File: src/rtl/regfile_dump.sv
// Walks a contiguous register-file range through one async read port and streams
// each word out on valid/ready. Optional XOR checksum enabled by REGDUMP_CHECKSUM_EN.
module regfile_dump #(
  parameter int ADDR_W = 5,
  parameter int DATA_W = 32
) (
  input  logic              clk,
  input  logic              rst_n,
  input  logic              start,
  input  logic [ADDR_W-1:0] first_reg,
  input  logic [ADDR_W-1:0] last_reg,
  input  logic              abort,
  output logic [ADDR_W-1:0] rf_read_reg,
  input  logic [DATA_W-1:0] rf_read_data,
  output logic              freeze_req,
  output logic              out_valid,
  input  logic              out_ready,
  output logic [DATA_W-1:0] out_data,
  output logic [ADDR_W-1:0] out_index,
  output logic              out_last,
  output logic              busy,
  output logic              done,
  output logic              range_err,
  output logic [DATA_W-1:0] checksum
);

  typedef enum logic [1:0] {IDLE, ISSUE, SEND, FIN} state_t;

  state_t            state_reg, state_next;
  logic [ADDR_W-1:0] ptr_reg, last_q_reg;
  logic              out_valid_reg, out_last_reg, range_err_reg;
  logic [DATA_W-1:0] out_data_reg;
  logic [ADDR_W-1:0] out_index_reg;

  logic in_idle, do_abort, start_req, start_ok, handshake;

  assign in_idle   = (state_reg == IDLE);
  assign do_abort  = abort && !in_idle;
  // Abort beats start even in IDLE, so a simultaneous pair never launches a dump.
  assign start_req = in_idle && start && !abort;
  assign start_ok  = start_req && (first_reg <= last_reg);
  assign handshake = out_valid_reg && out_ready;

  always_ff @(posedge clk or negedge rst_n) begin
    if (!rst_n) state_reg <= IDLE;
    else        state_reg <= state_next;
  end

  always_comb begin
    state_next = state_reg;
    case (state_reg)
      IDLE:    if (start_ok) state_next = ISSUE;
      ISSUE:   state_next = SEND;
      SEND:    if (handshake) state_next = out_last_reg ? FIN : ISSUE;
      FIN:     state_next = IDLE;
      default: state_next = IDLE;
    endcase
    if (do_abort) state_next = IDLE;
  end

  always_ff @(posedge clk or negedge rst_n) begin
    if (!rst_n) begin
      ptr_reg       <= '0;
      last_q_reg    <= '0;
      out_valid_reg <= 1'b0;
      out_data_reg  <= '0;
      out_index_reg <= '0;
      out_last_reg  <= 1'b0;
      range_err_reg <= 1'b0;
    end else begin
      range_err_reg <= 1'b0;
      if (do_abort) begin
        out_valid_reg <= 1'b0;
      end else begin
        case (state_reg)
          IDLE: begin
            if (start_ok) begin
              ptr_reg    <= first_reg;
              last_q_reg <= last_reg;
            end else if (start_req) begin
              range_err_reg <= 1'b1;
            end
          end
          ISSUE: begin
            out_data_reg  <= rf_read_data;
            out_index_reg <= ptr_reg;
            out_last_reg  <= (ptr_reg == last_q_reg);
            out_valid_reg <= 1'b1;
          end
          SEND: begin
            if (handshake) begin
              out_valid_reg <= 1'b0;
              // Stopping at the last word keeps ptr from wrapping past index 31.
              if (!out_last_reg) ptr_reg <= ptr_reg + 1'b1;
            end
          end
          default: ;
        endcase
      end
    end
  end

`ifdef REGDUMP_CHECKSUM_EN
  logic [DATA_W-1:0] acc_reg, checksum_reg;

  always_ff @(posedge clk or negedge rst_n) begin
    if (!rst_n) begin
      acc_reg      <= '0;
      checksum_reg <= '0;
    end else if (start_ok) begin
      acc_reg      <= '0;
      checksum_reg <= '0;
    end else if (state_reg == SEND && handshake && !do_abort) begin
      acc_reg <= acc_reg ^ out_data_reg;
      // Publish only the completed fold so consumers never see a partial sum.
      if (out_last_reg) checksum_reg <= acc_reg ^ out_data_reg;
    end
  end

  assign checksum = checksum_reg;
`else
  assign checksum = '0;
`endif

  assign rf_read_reg = ptr_reg;
  assign busy        = !in_idle;
  assign freeze_req  = !in_idle;
  assign done        = (state_reg == FIN);
  assign out_valid   = out_valid_reg;
  assign out_data    = out_data_reg;
  assign out_index   = out_index_reg;
  assign out_last    = out_last_reg;
  assign range_err   = range_err_reg;

endmodule

File: config.mk
export PLATFORM = ihp-sg13g2
export DESIGN_NAME = regfile_dump
export DESIGN_NICKNAME = d
export VERILOG_FILES = /design/src/rtl/regfile_dump.sv
export SDC_FILE = /design/constraint.sdc
export NUM_CORES = 1
export LEC_CHECK = 0
export BUFFER_PORTS_ARGS = -buffer_cell sg13g2_buf_2
export CAP_MARGIN = 40
export CELL_PAD_IN_SITES_DETAIL_PLACEMENT = 0
export CELL_PAD_IN_SITES_GLOBAL_PLACEMENT = 1
export CORE_ASPECT_RATIO = 1.1
export CORE_UTILIZATION = 25
export CTS_BUF_LIST = sg13g2_buf_4
export DETAILED_ROUTE_END_ITERATION = 12
export PLACE_DENSITY = 0.67
export SLEW_MARGIN = 20
export SYNTH_ARGS = -nofsm -noshare
export SYNTH_HDL_FRONTEND = slang
export SYNTH_SLANG_ARGS = --single-unit
File: constraint.sdc
create_clock -name clk -period 2.2 [get_ports clk]
set_input_delay 0.11 -clock clk [delete_from_list [all_inputs] [get_ports clk]]
set_output_delay 0.11 -clock clk [all_outputs]
set_load 0.02 [all_outputs]
==> flow_summary.html, run 1 <==
<table>
<tr><th>Metric</th><th>Value</th></tr>
<tr><th colspan="2">Status</th></tr>
<tr><td>Status</td><td>completed</td></tr>
<tr><th colspan="2">Timing</th></tr>
<tr><td>Setup TNS Final</td><td>0 ns</td></tr>
<tr><td>Worst hold slack</td><td>0.0429 ns</td></tr>
<tr><td>Max-fanout violation count</td><td>0</td></tr>
<tr><td>Count of final max-slew check failures</td><td>0</td></tr>
<tr><td>Worst setup slack after layout</td><td>0.699 ns</td></tr>
<tr><td>Relative max-transition margin</td><td>90.4%</td></tr>
<tr><td>Worst clock skew</td><td>0.00414 ns</td></tr>
<tr><td>Slew at the pin closest to its max-slew limit</td><td>0.241 ns</td></tr>
<tr><td>RSZ-0062 raised after global routing</td><td>no</td></tr>
<tr><td>Final critical path time including I/O delays and setup</td><td>1.50 ns</td></tr>
<tr><td># setup viols final</td><td>0</td></tr>
<tr><td>Highest attainable clock frequency</td><td>666 MHz</td></tr>
<tr><td>Crit share post-route</td><td>68.2%</td></tr>
<tr><td>Hold Violations, Final</td><td>0</td></tr>
<tr><th colspan="2">Yosys</th></tr>
<tr><td>Post-Syn Area</td><td>4420 um2</td></tr>
<tr><td>Count of distinct cell types in the synthesized netlist</td><td>29</td></tr>
<tr><td>Post-synthesis cell count</td><td>213</td></tr>
<tr><td>Flip-flop cell with the highest count after synthesis</td><td>sg13g2_dfrbpq_1</td></tr>
<tr><td>Sequential fraction of the synthesis area</td><td>57.6%</td></tr>
<tr><td>Post-synthesis sequential element count</td><td>52</td></tr>
<tr><td>Synth warnings</td><td>1</td></tr>
<tr><td>Post-Syn Area per Cell</td><td>20.8 um2</td></tr>
<tr><th colspan="2">Worst setup path</th></tr>
<tr><td>Slowest cell on crit path</td><td>sg13g2_buf_1</td></tr>
<tr><td>Path type of the worst setup path</td><td>reg -&gt; reg</td></tr>
<tr><td>Highest net fanout along the worst path</td><td>8</td></tr>
<tr><td>Data arrival, critical path</td><td>1.61 ns</td></tr>
<tr><td>Startpoint of the lowest-slack register-to-register path</td><td>state_reg[1]</td></tr>
<tr><td>Critical Path Max Stage Delay</td><td>0.24 ns</td></tr>
<tr><td>Cells along the critical path</td><td>buf_1, inv_1, nand2_1, nor2_2, buf_1, buf_1, mux2_1</td></tr>
<tr><td>Cell with the most instances on the worst path</td><td>sg13g2_buf_1</td></tr>
<tr><td>Sort of element at the start of the critical path</td><td>flip-flop</td></tr>
<tr><td>Register-to-Register Path Depth</td><td>7</td></tr>
<tr><td>CP endpoint kind</td><td>flip-flop</td></tr>
<tr><td>Required @ worst endpoint</td><td>2.31 ns</td></tr>
<tr><td>R2r endpoint</td><td>out_data[19]</td></tr>
<tr><td>Flop-to-flop setup slack</td><td>0.70 ns</td></tr>
<tr><th colspan="2">Clock network</th></tr>
<tr><td>Post-CTS Hold Fix Bufs</td><td>0</td></tr>
<tr><td>H-tree levels</td><td>3</td></tr>
<tr><td>Setup Fix Bufs, Post-CTS</td><td>0</td></tr>
<tr><td>Resized cells post-CTS</td><td>0</td></tr>
<tr><td>Clock-pin slew reported for the worst setup and hold paths after clock tree synthesis</td><td>0.05 ns</td></tr>
<tr><td>Num CTS Buffers</td><td>9</td></tr>
<tr><td>Clock Sinks</td><td>52</td></tr>
<tr><td>Worst-skew pair later-pin latency</td><td>0.23 ns</td></tr>
<tr><td>Root Driver</td><td>sg13g2_buf_4</td></tr>
<tr><td>CTS tree</td><td>built</td></tr>
<tr><td>Deepest clock path buffer count</td><td>2</td></tr>
<tr><th colspan="2">Route</th></tr>
<tr><td>Wire length after detailed routing</td><td>9.82 mm</td></tr>
<tr><td>Overall via count from detail_route</td><td>1739</td></tr>
<tr><td>WL/cell</td><td>30.0 um</td></tr>
<tr><td>Number of detailed-routing iterations run before antenna repair</td><td>4</td></tr>
<tr><td>DR iter-0 viols</td><td>66</td></tr>
<tr><td>Post-detailed-route via-to-cell ratio</td><td>5.32</td></tr>
<tr><td>Number of nets with antenna violations after routing</td><td>0</td></tr>
<tr><td>Post-detailed-route DRC marker count</td><td>0</td></tr>
<tr><th colspan="2">Global route</th></tr>
<tr><td>Number of antenna violations at the first check in global routing</td><td>0</td></tr>
<tr><td>Vias in the first global route</td><td>1988</td></tr>
<tr><td>Global-route wire length before repair</td><td>14.3 mm</td></tr>
<tr><td>GR peak layer</td><td>Metal2</td></tr>
<tr><td>Metal2 capacity usage during global routing</td><td>10.1%</td></tr>
<tr><td>Grt total ovfl</td><td>0</td></tr>
<tr><td>Total Routing Usage GR</td><td>4.62%</td></tr>
<tr><td>Metal3 layer usage reported by global route</td><td>8.51%</td></tr>
<tr><td>Maximum number of pins on one net before global-route repair</td><td>9</td></tr>
<tr><td>Metal4 capacity usage during global routing</td><td>0%</td></tr>
<tr><th colspan="2">Pwr</th></tr>
<tr><td>Share of total power in the clock network</td><td>11.3%</td></tr>
<tr><td>Portion of total power attributed to sequential cells</td><td>60.4%</td></tr>
<tr><td>Fraction of power spent switching nets</td><td>25.8%</td></tr>
<tr><td>Total power per unit cell area</td><td>587 nW/um2</td></tr>
<tr><td>Cell internal pwr</td><td>2.36 mW</td></tr>
<tr><td>Peak VDD IR</td><td>0.00493 V</td></tr>
<tr><td>Leakage</td><td>759 nW</td></tr>
<tr><td>Net switching power</td><td>0.823 mW</td></tr>
<tr><td>Comb pwr share</td><td>28.4%</td></tr>
<tr><th colspan="2">Floorplan</th></tr>
<tr><td>Placeable Area</td><td>17200 um2</td></tr>
<tr><td>Width of the die</td><td>162 um</td></tr>
<tr><td>Total number of tap cells</td><td>0</td></tr>
<tr><td>Die area</td><td>28200 um2</td></tr>
<tr><td>Height of the die</td><td>174 um</td></tr>
<tr><td>I/O Pins</td><td>127</td></tr>
<tr><td>Starting utilization of the core area</td><td>25.7%</td></tr>
<tr><td># rows</td><td>36</td></tr>
<tr><th colspan="2">Run</th></tr>
<tr><td>Number of maximum-capacitance constraint violations</td><td>0</td></tr>
<tr><th colspan="2">Min path</th></tr>
<tr><td>Worst hold path type</td><td>in -&gt; reg</td></tr>
<tr><td>Endpoint of the worst hold-timing path</td><td>state_reg[1]</td></tr>
<tr><td>Depth of the worst hold-timing path</td><td>2</td></tr>
<tr><td>Hold_sp</td><td>abort</td></tr>
<tr><th colspan="2">Finish</th></tr>
<tr><td>Nets</td><td>372</td></tr>
<tr><td>Antenna diode count</td><td>0</td></tr>
<tr><td>Proportion of layout cells with a drive suffix above 1</td><td>34.6%</td></tr>
<tr><td>Layout Utilization</td><td>31.6%</td></tr>
<tr><td>Area added between synthesis and finish</td><td>22.9%</td></tr>
<tr><td>Max reg flops</td><td>32</td></tr>
<tr><th colspan="2">Place</th></tr>
<tr><td>Minimum setup slack after placement</td><td>0.710 ns</td></tr>
<tr><td>Final HPWL from detailed placement</td><td>8.22 mm</td></tr>
<tr><td>RePlAce Congestion</td><td>0.528</td></tr>
<tr><td>Port bufs</td><td>94</td></tr>
</table>
## through the flow
stage	total power, mW	std cells	area [um2]
2_1_floorplan	2.46	244	4650
3_3_place_gp	2.85	314	5280
3_5_place_dp	2.86	314	5280
4_1_cts	3.22	327	5430
5_1_grt	3.35	327	5430
6_report	3.19	327	5430
## synthesized netlist by cell type (2+ instances only)
| cell type | count | area [um2] |
|---|---|---|
| sg13g2_buf_8 | 2 | 47.2 |
| sg13g2_a21oi_1 | 6 | 54.4 |
| sg13g2_mux2_1 | 38 | 689 |
| sg13g2_mux2_2 | 5 | 99.8 |
| sg13g2_nor2_2 | 2 | 21.8 |
| sg13g2_nand3_1 | 2 | 18.1 |
| sg13g2_nand4_1 | 3 | 32.7 |
| sg13g2_a21o_1 | 2 | 25.4 |
| sg13g2_a22oi_1 | 4 | 43.4 |
| sg13g2_buf_2 | 2 | 18.1 |
| sg13g2_xnor2_1 | 2 | 29.0 |
| sg13g2_xor2_1 | 3 | 43.5 |
| sg13g2_inv_1 | 9 | 49.0 |
| sg13g2_o21ai_1 | 9 | 81.6 |
| sg13g2_nand2_1 | 8 | 58.1 |
| sg13g2_nand2b_1 | 6 | 54.4 |
| sg13g2_buf_1 | 36 | 261 |
| sg13g2_nor2b_1 | 2 | 18.1 |
| sg13g2_nor2b_2 | 2 | 25.4 |
| sg13g2_and2_1 | 4 | 36.3 |
| sg13g2_dfrbpq_1 | 52 | 2550 |
| sg13g2_a221oi_1 | 5 | 72.6 |
| sg13g2_nor3_1 | 3 | 27.2 |
## area by class of cell
class,instances,area (um2)
Fill cell,1139,11700
Timing Repair Buffer,111,976
Clock buffer,9,131
Inverter,9,49.0
Sequential cell,52,2550
Tie cell,32,232
Clock inverter,4,21.8
Multi-Input combinational cell,110,1480
## critical path, delay by kind of cell (launching register included)
family | cells | cell delay [ns]
AND/OR/NAND/NOR | 2 | 0.30
flip-flops | 1 | 0.19
buffers and inverters | 4 | 0.69
multiplexers | 1 | 0.21
## per-layer routing
| layer | wire length, um | part of all wire [%] |
|---|---|---|
| Metal5 | 0 | 0 |
| Metal4 | 71 | 0.72 |
| Metal3 | 5170 | 53 |
| Metal2 | 4580 | 47 |
## kinds of logic (layout without fill, tap and decap cells)
kind of cell | Yosys count | count (layout) | share of synthesized area [%]
AOI/OAI and AO/OA | 26 | 26 | 6.28
xor gates and xnor gates | 5 | 5 | 1.64
buffers and inverters | 50 | 133 | 8.82
DFF | 52 | 52 | 57.6
muxes | 43 | 43 | 17.9
other | 1 | 32 | 0.164
and+or+nand+nor | 36 | 36 | 7.63
## cells in the final DEF (no fill, tap or decap), drive strengths merged, types with 4 or more instances in the layout
cell / n
a21oi: 6
a221oi: 5
a22oi: 4
and2: 4
buf: 120
dfrbpq: 52
inv: 13
mux2: 43
nand2: 8
nand2b: 6
nor2b: 4
o21ai: 9
tielo: 32
## worst max path at each step
stage,startpoint,end,depth (start not counted)
finish,state_reg[1],out_data[19],7
floorplan,state_reg[1],last_q_reg[4],6
global route,state_reg[1],out_data[19],7
global placement,state_reg[1],out_data[20],7
detailed placement,state_reg[1],out_data[19],7
CTS,state_reg[1],out_data[19],7
## power groups by stage
| stage | clock [mW] | combinational, mW | sequential, mW |
|---|---|---|---|
| 2_1_floorplan | 0 | 0.350 | 2.11 |
| 6_report | 0.360 | 0.904 | 1.92 |
| 4_1_cts | 0.376 | 0.916 | 1.93 |
| 3_5_place_dp | 0 | 0.910 | 1.95 |
| 3_3_place_gp | 0 | 0.914 | 1.94 |
| 5_1_grt | 0.412 | 0.979 | 1.96 |
Power figures use the tool's default switching activity.
==> inputs of run 2 (changes only) <==
==> constraint.sdc (replaced) <==
create_clock -name clk -period 1.6 [get_ports clk]
set_input_delay 0.08 -clock clk [delete_from_list [all_inputs] [get_ports clk]]
set_output_delay 0.08 -clock clk [all_outputs]
set_load 0.02 [all_outputs]
==> flow_summary.html, run 2 (synthesized netlist as in run 1, its figures left out) <==
<table>
<tr><th>Metric</th><th>Value</th></tr>
<tr><th colspan="2">Timing</th></tr>
<tr><td># setup viols final</td><td>0</td></tr>
<tr><td>Relative max-transition margin</td><td>90.2%</td></tr>
<tr><td>Hold Violations, Final</td><td>0</td></tr>
<tr><td>Max-fanout violation count</td><td>0</td></tr>
<tr><td>Highest attainable clock frequency</td><td>824 MHz</td></tr>
<tr><td>RSZ-0062 raised after global routing</td><td>no</td></tr>
<tr><td>Worst hold slack</td><td>0.0228 ns</td></tr>
<tr><td>Crit share post-route</td><td>75.8%</td></tr>
<tr><td>Final critical path time including I/O delays and setup</td><td>1.21 ns</td></tr>
<tr><td>Worst setup slack after layout</td><td>0.387 ns</td></tr>
<tr><td>Count of final max-slew check failures</td><td>0</td></tr>
<tr><td>Slew at the pin closest to its max-slew limit</td><td>0.245 ns</td></tr>
<tr><td>Worst clock skew</td><td>0.00223 ns</td></tr>
<tr><td>Setup TNS Final</td><td>0 ns</td></tr>
<tr><th colspan="2">Route</th></tr>
<tr><td>Overall via count from detail_route</td><td>1787</td></tr>
<tr><td>Wire length after detailed routing</td><td>9.92 mm</td></tr>
<tr><td>Number of detailed-routing iterations run before antenna repair</td><td>4</td></tr>
<tr><td>Metal2 Routed Length</td><td>4.74 mm</td></tr>
<tr><td>Top routing layer used</td><td>Metal4</td></tr>
<tr><td>Post-detailed-route DRC marker count</td><td>0</td></tr>
<tr><td>Metal3 wire length</td><td>5.15 mm</td></tr>
<tr><td>Number of nets with antenna violations after routing</td><td>0</td></tr>
<tr><td>DR iter-0 viols</td><td>97</td></tr>
<tr><td>WL/cell</td><td>29.9 um</td></tr>
<tr><td>Post-detailed-route via-to-cell ratio</td><td>5.38</td></tr>
<tr><td>Sum of Metal4 wire segment lengths after detailed routing</td><td>32 um</td></tr>
<tr><th colspan="2">Min path</th></tr>
<tr><td>Worst hold path type</td><td>in -&gt; reg</td></tr>
<tr><td>Depth of the worst hold-timing path</td><td>2</td></tr>
<tr><th colspan="2">Worst setup path</th></tr>
<tr><td>Register-to-Register Path Depth</td><td>5</td></tr>
<tr><td>Cells along the critical path</td><td>dlygate4sd3_1, buf_2, inv_1, nand4_1, or2_2, buf_1, a221oi_1</td></tr>
<tr><td>Count of cell instances traversed by the critical path</td><td>7</td></tr>
<tr><td>Data arrival, critical path</td><td>1.31 ns</td></tr>
<tr><td>Path type of the worst setup path</td><td>in -&gt; reg</td></tr>
<tr><td>Sort of element at the start of the critical path</td><td>primary input</td></tr>
<tr><td>Required @ worst endpoint</td><td>1.70 ns</td></tr>
<tr><td>CP top delay family</td><td>buffers and inverters</td></tr>
<tr><td>Critical Path Max Stage Delay</td><td>0.37 ns</td></tr>
<tr><td>Buffering stage count on the worst path with inverters included</td><td>4</td></tr>
<tr><td>Highest net fanout along the worst path</td><td>8</td></tr>
<tr><td>CP endpoint kind</td><td>flip-flop</td></tr>
<tr><td>Slowest cell on crit path</td><td>sg13g2_dlygate4sd3_1</td></tr>
<tr><th colspan="2">Place</th></tr>
<tr><td>Final HPWL from detailed placement</td><td>8.30 mm</td></tr>
<tr><td>Port bufs</td><td>94</td></tr>
<tr><td>Post-DP Area</td><td>5330 um2</td></tr>
<tr><td>Minimum setup slack after placement</td><td>0.404 ns</td></tr>
<tr><td>RePlAce Congestion</td><td>0.527</td></tr>
<tr><th colspan="2">Clock network</th></tr>
<tr><td>Resized cells post-CTS</td><td>0</td></tr>
<tr><td>Worst-skew pair later-pin latency</td><td>0.23 ns</td></tr>
<tr><td>Root Driver</td><td>sg13g2_buf_4</td></tr>
<tr><td>CTS tree</td><td>built</td></tr>
<tr><td>Clock-pin slew reported for the worst setup and hold paths after clock tree synthesis</td><td>0.05 ns</td></tr>
<tr><td>Num CTS Buffers</td><td>9</td></tr>
<tr><td>Clock Sinks</td><td>52</td></tr>
<tr><td>Deepest clock path buffer count</td><td>2</td></tr>
<tr><td>H-tree levels</td><td>3</td></tr>
<tr><th colspan="2">Pwr</th></tr>
<tr><td>Peak VDD IR</td><td>0.0127 V</td></tr>
<tr><td>Leakage</td><td>755 nW</td></tr>
<tr><td>Total power per unit cell area</td><td>799 nW/um2</td></tr>
<tr><th colspan="2">Finish</th></tr>
<tr><td>Most frequent cells in the layout</td><td>95 x sg13g2_buf_2, 52 x sg13g2_dfrbpq_1, 38 x sg13g2_mux2_1, 32 x sg13g2_tielo, 19 x sg13g2_buf_1</td></tr>
<tr><td>Area added between synthesis and finish</td><td>24.3%</td></tr>
<tr><td>Nets</td><td>377</td></tr>
<tr><td>Leading cell type in the layout, fill and taps excluded</td><td>sg13g2_buf_2</td></tr>
<tr><td>Area of all placed cells without fillers</td><td>5500 um2</td></tr>
<tr><td>Fill cell count</td><td>1145</td></tr>
<tr><td>Proportion of layout cells with a drive suffix above 1</td><td>34.6%</td></tr>
<tr><td>Antenna diode count</td><td>0</td></tr>
<tr><td>Max reg flops</td><td>32</td></tr>
<tr><td>Layout Utilization</td><td>32.0%</td></tr>
<tr><th colspan="2">Global route</th></tr>
<tr><td>Number of antenna violations at the first check in global routing</td><td>0</td></tr>
<tr><td>Global-route wire length before repair</td><td>14.6 mm</td></tr>
<tr><td>Total Routing Usage GR</td><td>4.70%</td></tr>
<tr><td>Vias in the first global route</td><td>1995</td></tr>
<tr><td>Grt total ovfl</td><td>0</td></tr>
<tr><td>Maximum number of pins on one net before global-route repair</td><td>9</td></tr>
<tr><th colspan="2">Floorplan</th></tr>
<tr><td>Die area</td><td>28200 um2</td></tr>
<tr><td>Width of the die</td><td>162 um</td></tr>
<tr><td>Starting utilization of the core area</td><td>25.7%</td></tr>
<tr><td>I/O Pins</td><td>127</td></tr>
<tr><td># rows</td><td>36</td></tr>
<tr><td>Total number of tap cells</td><td>0</td></tr>
<tr><td>Height of the die</td><td>174 um</td></tr>
<tr><td>Placeable Area</td><td>17200 um2</td></tr>
<tr><th colspan="2">Status</th></tr>
<tr><td>Status</td><td>completed</td></tr>
<tr><th colspan="2">Run</th></tr>
<tr><td>Number of maximum-capacitance constraint violations</td><td>0</td></tr>
</table>
-- run 2: cell types whose count changed in the layout (fill, tap and decap cells not counted) --
cell | before | now
sg13g2_buf_1 | 17 | 19
sg13g2_dlygate4sd3_1 | 0 | 1
sg13g2_buf_2 | 94 | 95
sg13g2_buf_8 | 0 | 1
-- run 2: per-layer routing --
metal   vias to the layer above  global-route usage (%)
Metal5                        -                       0
Metal4                        0                       0
Metal3                       10                    8.32
Metal2                      829                    10.7
Metal1                      948                       -
-- run 2: power breakdown --
group	switching [mW]	internal (mW)
clock	0.276	0.215
sequential	0.204	2.44
combinational	0.655	0.600
-- run 2: repair_timing --
action,CTS,global route
endpoints found under the hold margin,1,0
setup buffers,0,0
hold buffers,1,0
-- run 2: final cells by class --
| class | instances | area (um2) | area share (%) |
|---|---|---|---|
| sequential | 52 | 2550 | 46.3 |
| multi-input combinational | 110 | 1480 | 26.9 |
| timing repair buffer | 116 | 1040 | 18.9 |
| tie | 32 | 232 | 4.22 |
| clock buffer | 9 | 131 | 2.38 |
| inverter | 9 | 49.0 | 0.891 |
| clock inverter | 4 | 21.8 | 0.396 |
-- run 2: worst paths after layout --
path                         startpoint        endpoint  slack, ns
setup / recovery                  abort  rf_read_reg[0]       0.39
hold / removal                    start       range_err       0.02
setup reg to reg           state_reg[0]  rf_read_reg[0]       0.39
hold reg to reg            out_data[23]    out_data[23]       0.32
max in group asynchronous         rst_n    out_data[18]       1.00
min in group asynchronous         rst_n    state_reg[1]       0.09
-- run 2: per-stage QoR --
stage | instances | power [mW]
2_1_floorplan | 244 | 3.38
3_3_place_gp | 318 | 3.93
3_5_place_dp | 318 | 3.93
4_1_cts | 332 | 4.43
5_1_grt | 332 | 4.59
6_report | 332 | 4.39
==> inputs of run 3 (changes only) <==
--- a/config.mk
+++ b/config.mk
@@ -5,6 +5,7 @@
 export SDC_FILE = /design/constraint.sdc
 export NUM_CORES = 1
 export LEC_CHECK = 0
+export ABC_AREA = 1
 export BUFFER_PORTS_ARGS = -buffer_cell sg13g2_buf_2
 export CAP_MARGIN = 40
 export CELL_PAD_IN_SITES_DETAIL_PLACEMENT = 0
@@ -13,7 +14,7 @@
 export CORE_UTILIZATION = 25
 export CTS_BUF_LIST = sg13g2_buf_4
 export DETAILED_ROUTE_END_ITERATION = 12
-export PLACE_DENSITY = 0.67
+export PLACE_DENSITY = 0.7
 export SLEW_MARGIN = 20
 export SYNTH_ARGS = -nofsm -noshare
 export SYNTH_HDL_FRONTEND = slang
==> constraint.sdc (replaced) <==
create_clock -name clk -period 1 [get_ports clk]
set_input_delay 0.05 -clock clk [delete_from_list [all_inputs] [get_ports clk]]
set_output_delay 0.05 -clock clk [all_outputs]
set_load 0.02 [all_outputs]
==> flow_summary.html, run 3 <==
<table>
<tr><th>Metric</th><th>Value</th></tr>
<tr><th colspan="2">Status</th></tr>
<tr><td>Status</td><td>completed</td></tr>
<tr><th colspan="2">Pwr</th></tr>
<tr><td>Leakage</td><td>727 nW</td></tr>
<tr><td>Peak VDD IR</td><td>0.0149 V</td></tr>
<tr><td>Total power per unit cell area</td><td>1310 nW/um2</td></tr>
<tr><th colspan="2">Min path</th></tr>
<tr><td>Worst hold path type</td><td>in -&gt; reg</td></tr>
<tr><th colspan="2">Route</th></tr>
<tr><td>Wire length after detailed routing</td><td>10.5 mm</td></tr>
<tr><td>Top routing layer used</td><td>Metal4</td></tr>
<tr><td>WL/cell</td><td>25.6 um</td></tr>
<tr><td>DR iter-0 viols</td><td>52</td></tr>
<tr><td>Number of detailed-routing iterations run before antenna repair</td><td>4</td></tr>
<tr><td>Number of nets with antenna violations after routing</td><td>0</td></tr>
<tr><td>Post-detailed-route DRC marker count</td><td>0</td></tr>
<tr><td>Post-detailed-route via-to-cell ratio</td><td>4.93</td></tr>
<tr><td>Metal3 wire length</td><td>4.91 mm</td></tr>
<tr><td>Metal2 Routed Length</td><td>5.53 mm</td></tr>
<tr><td>Overall via count from detail_route</td><td>2031</td></tr>
<tr><td>Sum of Metal4 wire segment lengths after detailed routing</td><td>110 um</td></tr>
<tr><th colspan="2">Finish</th></tr>
<tr><td>Proportion of layout cells with a drive suffix above 1</td><td>33.5%</td></tr>
<tr><td>Nets</td><td>457</td></tr>
<tr><td>Most frequent cells in the layout</td><td>100 x sg13g2_buf_2, 50 x sg13g2_dfrbpq_1, 34 x sg13g2_mux2_1, 34 x sg13g2_dlygate4sd3_1, 32 x sg13g2_tielo</td></tr>
<tr><td>Area added between synthesis and finish</td><td>43.5%</td></tr>
<tr><td>Antenna diode count</td><td>0</td></tr>
<tr><td>Fill cell count</td><td>1087</td></tr>
<tr><td>Leading cell type in the layout, fill and taps excluded</td><td>sg13g2_buf_2</td></tr>
<tr><td>Register Area</td><td>2550 um2</td></tr>
<tr><td>Multi-input gate area</td><td>1470 um2</td></tr>
<tr><td>Max reg flops</td><td>32</td></tr>
<tr><th colspan="2">Timing</th></tr>
<tr><td>Hold Violations, Final</td><td>0</td></tr>
<tr><td>Relative max-transition margin</td><td>91.2%</td></tr>
<tr><td>Worst clock skew</td><td>0.00304 ns</td></tr>
<tr><td>Slew at the pin closest to its max-slew limit</td><td>0.222 ns</td></tr>
<tr><td>Worst setup slack after layout</td><td>0.0236 ns</td></tr>
<tr><td>Crit share post-route</td><td>97.6%</td></tr>
<tr><td>RSZ-0062 raised after global routing</td><td>yes</td></tr>
<tr><td># setup viols final</td><td>0</td></tr>
<tr><td>Final critical path time including I/O delays and setup</td><td>0.976 ns</td></tr>
<tr><td>Max-fanout violation count</td><td>0</td></tr>
<tr><td>Highest attainable clock frequency</td><td>1020 MHz</td></tr>
<tr><td>Count of final max-slew check failures</td><td>0</td></tr>
<tr><td>Worst hold slack</td><td>0.0207 ns</td></tr>
<tr><th colspan="2">Clock network</th></tr>
<tr><td>CTS tree</td><td>built</td></tr>
<tr><td>Num CTS Buffers</td><td>9</td></tr>
<tr><td>Deepest clock path buffer count</td><td>2</td></tr>
<tr><td>Root Driver</td><td>sg13g2_buf_4</td></tr>
<tr><td>Clock-pin slew reported for the worst setup and hold paths after clock tree synthesis</td><td>0.05 ns</td></tr>
<tr><td>H-tree levels</td><td>3</td></tr>
<tr><td>Worst-skew pair later-pin latency</td><td>0.23 ns</td></tr>
<tr><td>Clock Sinks</td><td>52</td></tr>
<tr><th colspan="2">Place</th></tr>
<tr><td>Port bufs</td><td>94</td></tr>
<tr><td>Minimum setup slack after placement</td><td>0.00665 ns</td></tr>
<tr><td>Final HPWL from detailed placement</td><td>8.27 mm</td></tr>
<tr><td>RePlAce Congestion</td><td>0.562</td></tr>
<tr><th colspan="2">Yosys</th></tr>
<tr><td>Post-Syn Area</td><td>4490 um2</td></tr>
<tr><td>Leading post-synthesis cells by cell area</td><td>sg13g2_dfrbpq_1 57%, sg13g2_mux2_1 14%, sg13g2_buf_1 5.3%, sg13g2_nand2_1 5.2%, sg13g2_inv_1 2.4%</td></tr>
<tr><td>Synth warnings</td><td>1</td></tr>
<tr><td>Flip-flop cell with the highest count after synthesis</td><td>sg13g2_dfrbpq_1</td></tr>
<tr><td>Leading area contributor after synthesis</td><td>sg13g2_dfrbpq_1</td></tr>
<tr><td>Most frequently used cell type in the post-synthesis netlist</td><td>sg13g2_dfrbpq_1</td></tr>
<tr><td>Count of distinct cell types in the synthesized netlist</td><td>25</td></tr>
<tr><td>Post-synthesis sequential element count</td><td>52</td></tr>
<tr><td>Sequential fraction of the synthesis area</td><td>56.7%</td></tr>
<tr><td>Post-synthesis cell count</td><td>242</td></tr>
<tr><td>Leading cell types by count after synthesis</td><td>52 x sg13g2_dfrbpq_1, 34 x sg13g2_mux2_1, 33 x sg13g2_buf_1</td></tr>
<tr><td>Post-Syn Area per Cell</td><td>18.6 um2</td></tr>
<tr><td>Portion of synthesized cell area occupied by the leading cell type</td><td>56.7%</td></tr>
<tr><th colspan="2">Run</th></tr>
<tr><td>Number of maximum-capacitance constraint violations</td><td>0</td></tr>
<tr><th colspan="2">Global route</th></tr>
<tr><td>Number of antenna violations at the first check in global routing</td><td>0</td></tr>
<tr><td>Grt total ovfl</td><td>0</td></tr>
<tr><td>Vias in the first global route</td><td>2113</td></tr>
<tr><td>Global-route wire length before repair</td><td>14.8 mm</td></tr>
<tr><td>Total Routing Usage GR</td><td>4.76%</td></tr>
<tr><td>Maximum number of pins on one net before global-route repair</td><td>9</td></tr>
<tr><th colspan="2">Floorplan</th></tr>
<tr><td>Starting utilization of the core area</td><td>26.0%</td></tr>
<tr><td>Height of the die</td><td>176 um</td></tr>
<tr><td>Width of the die</td><td>163 um</td></tr>
<tr><td>Total number of tap cells</td><td>0</td></tr>
<tr><td>Placeable Area</td><td>17300 um2</td></tr>
<tr><td># rows</td><td>36</td></tr>
<tr><td>I/O Pins</td><td>127</td></tr>
<tr><td>Die area</td><td>28600 um2</td></tr>
<tr><th colspan="2">Worst setup path</th></tr>
<tr><td>Path type of the worst setup path</td><td>reg -&gt; reg</td></tr>
<tr><td>Required @ worst endpoint</td><td>1.12 ns</td></tr>
<tr><td>Sort of element at the start of the critical path</td><td>flip-flop</td></tr>
<tr><td>CP endpoint kind</td><td>flip-flop</td></tr>
<tr><td>Highest net fanout along the worst path</td><td>8</td></tr>
<tr><td>Data arrival, critical path</td><td>1.09 ns</td></tr>
</table>
-- run 3: cell types whose count changed after synthesis, moves of 3 or more --
| cell | delta |
|---|---|
| sg13g2_nand2_1 | +24 |
| sg13g2_inv_1 | +11 |
| sg13g2_nor2_1 | +11 |
| sg13g2_nand3_1 | +8 |
| sg13g2_nand2b_1 | -6 |
| sg13g2_a221oi_1 | -5 |
| sg13g2_mux2_2 | -5 |
| sg13g2_and2_1 | -4 |
| sg13g2_mux2_1 | -4 |
| sg13g2_buf_1 | -3 |
| sg13g2_nand2_2 | +3 |
-- run 3: final cells by class --
class,instances,area share [%]
Clock inverter,4,0.338
Multi-Input combinational cell,128,22.8
Sequential cell,52,39.6
Timing Repair Buffer,164,29.5
Tie cell,32,3.60
Clock buffer,9,2.03
Inverter,23,2.14
-- run 3: where the power goes --
part / total [mW] / internal [mW] / switching [mW]
registers: 4.52 / 4.17 / 0.352
clock network: 0.797 / 0.344 / 0.453
logic: 3.15 / 1.55 / 1.60
total: 8.47 / 6.06 / 2.41
-- run 3: worst max-delay path, stage by stage (launching register included) --
cell	delay, ns
sg13g2_dfrbpq_2	0.21
sg13g2_inv_2	0.04
sg13g2_nor2_2	0.06
sg13g2_inv_2	0.04
sg13g2_nor2_2	0.13
sg13g2_buf_8	0.14
sg13g2_buf_1	0.09
sg13g2_mux2_1	0.16
-- run 3: logic make-up (layout without fill, tap and decap cells) --
| group | after synthesis | after routing | synth area share [%] |
|---|---|---|---|
| simple gates | 65 | 65 | 11.8 |
| buf+inv | 61 | 200 | 10.6 |
| flops | 52 | 52 | 56.7 |
| mux | 34 | 34 | 13.7 |
| compound gates | 24 | 24 | 5.33 |
| xor+xnor | 5 | 5 | 1.62 |
| other cells | 1 | 32 | 0.162 |
-- run 3: worst paths after layout --
check	depth (start not counted)	slack [ns]	endpoint	from
max reg2reg	7	0.02	out_data[22]	state_reg[0]
max in group asynchronous	3	0.60	out_data[23]	rst_n
min reg2reg	2	0.30	last_q_reg[1]	last_q_reg[1]
min	3	0.02	last_q_reg[2]	last_reg[2]
min in group asynchronous	1	0.06	rf_read_reg[1]	rst_n
max	7	0.02	out_data[22]	state_reg[0]
-- run 3: through the flow --
stage                     total power [mW]  std cells  TNS, ns  util [%]  cell area [um2]
after floorplan                       6.28        273        0         -             4720
after global placement                7.46        356        0      31.9             5530
after detailed placement              7.49        356        0      31.9             5530
after CTS                             8.35        390        0      34.8             6030
after global routing                  8.94        412    -1.13      37.2             6440
final                                 8.47        412        0      37.2             6440
-- run 3: routing by layer --
layer,vias to the layer above,GRT usage [%]
Metal3,26,8.09
Metal2,901,11.2
Metal5,-,0
Metal1,1104,-
Metal4,0,0
-- run 3: repair_timing --
action / 4_1_cts / 5_1_grt
setup buffers: 0 / 9
gates resized for setup: 0 / 16
hold buffers: 21 / 13
hold endpoints to repair: 21 / 13
setup endpoints to repair: 0 / 42
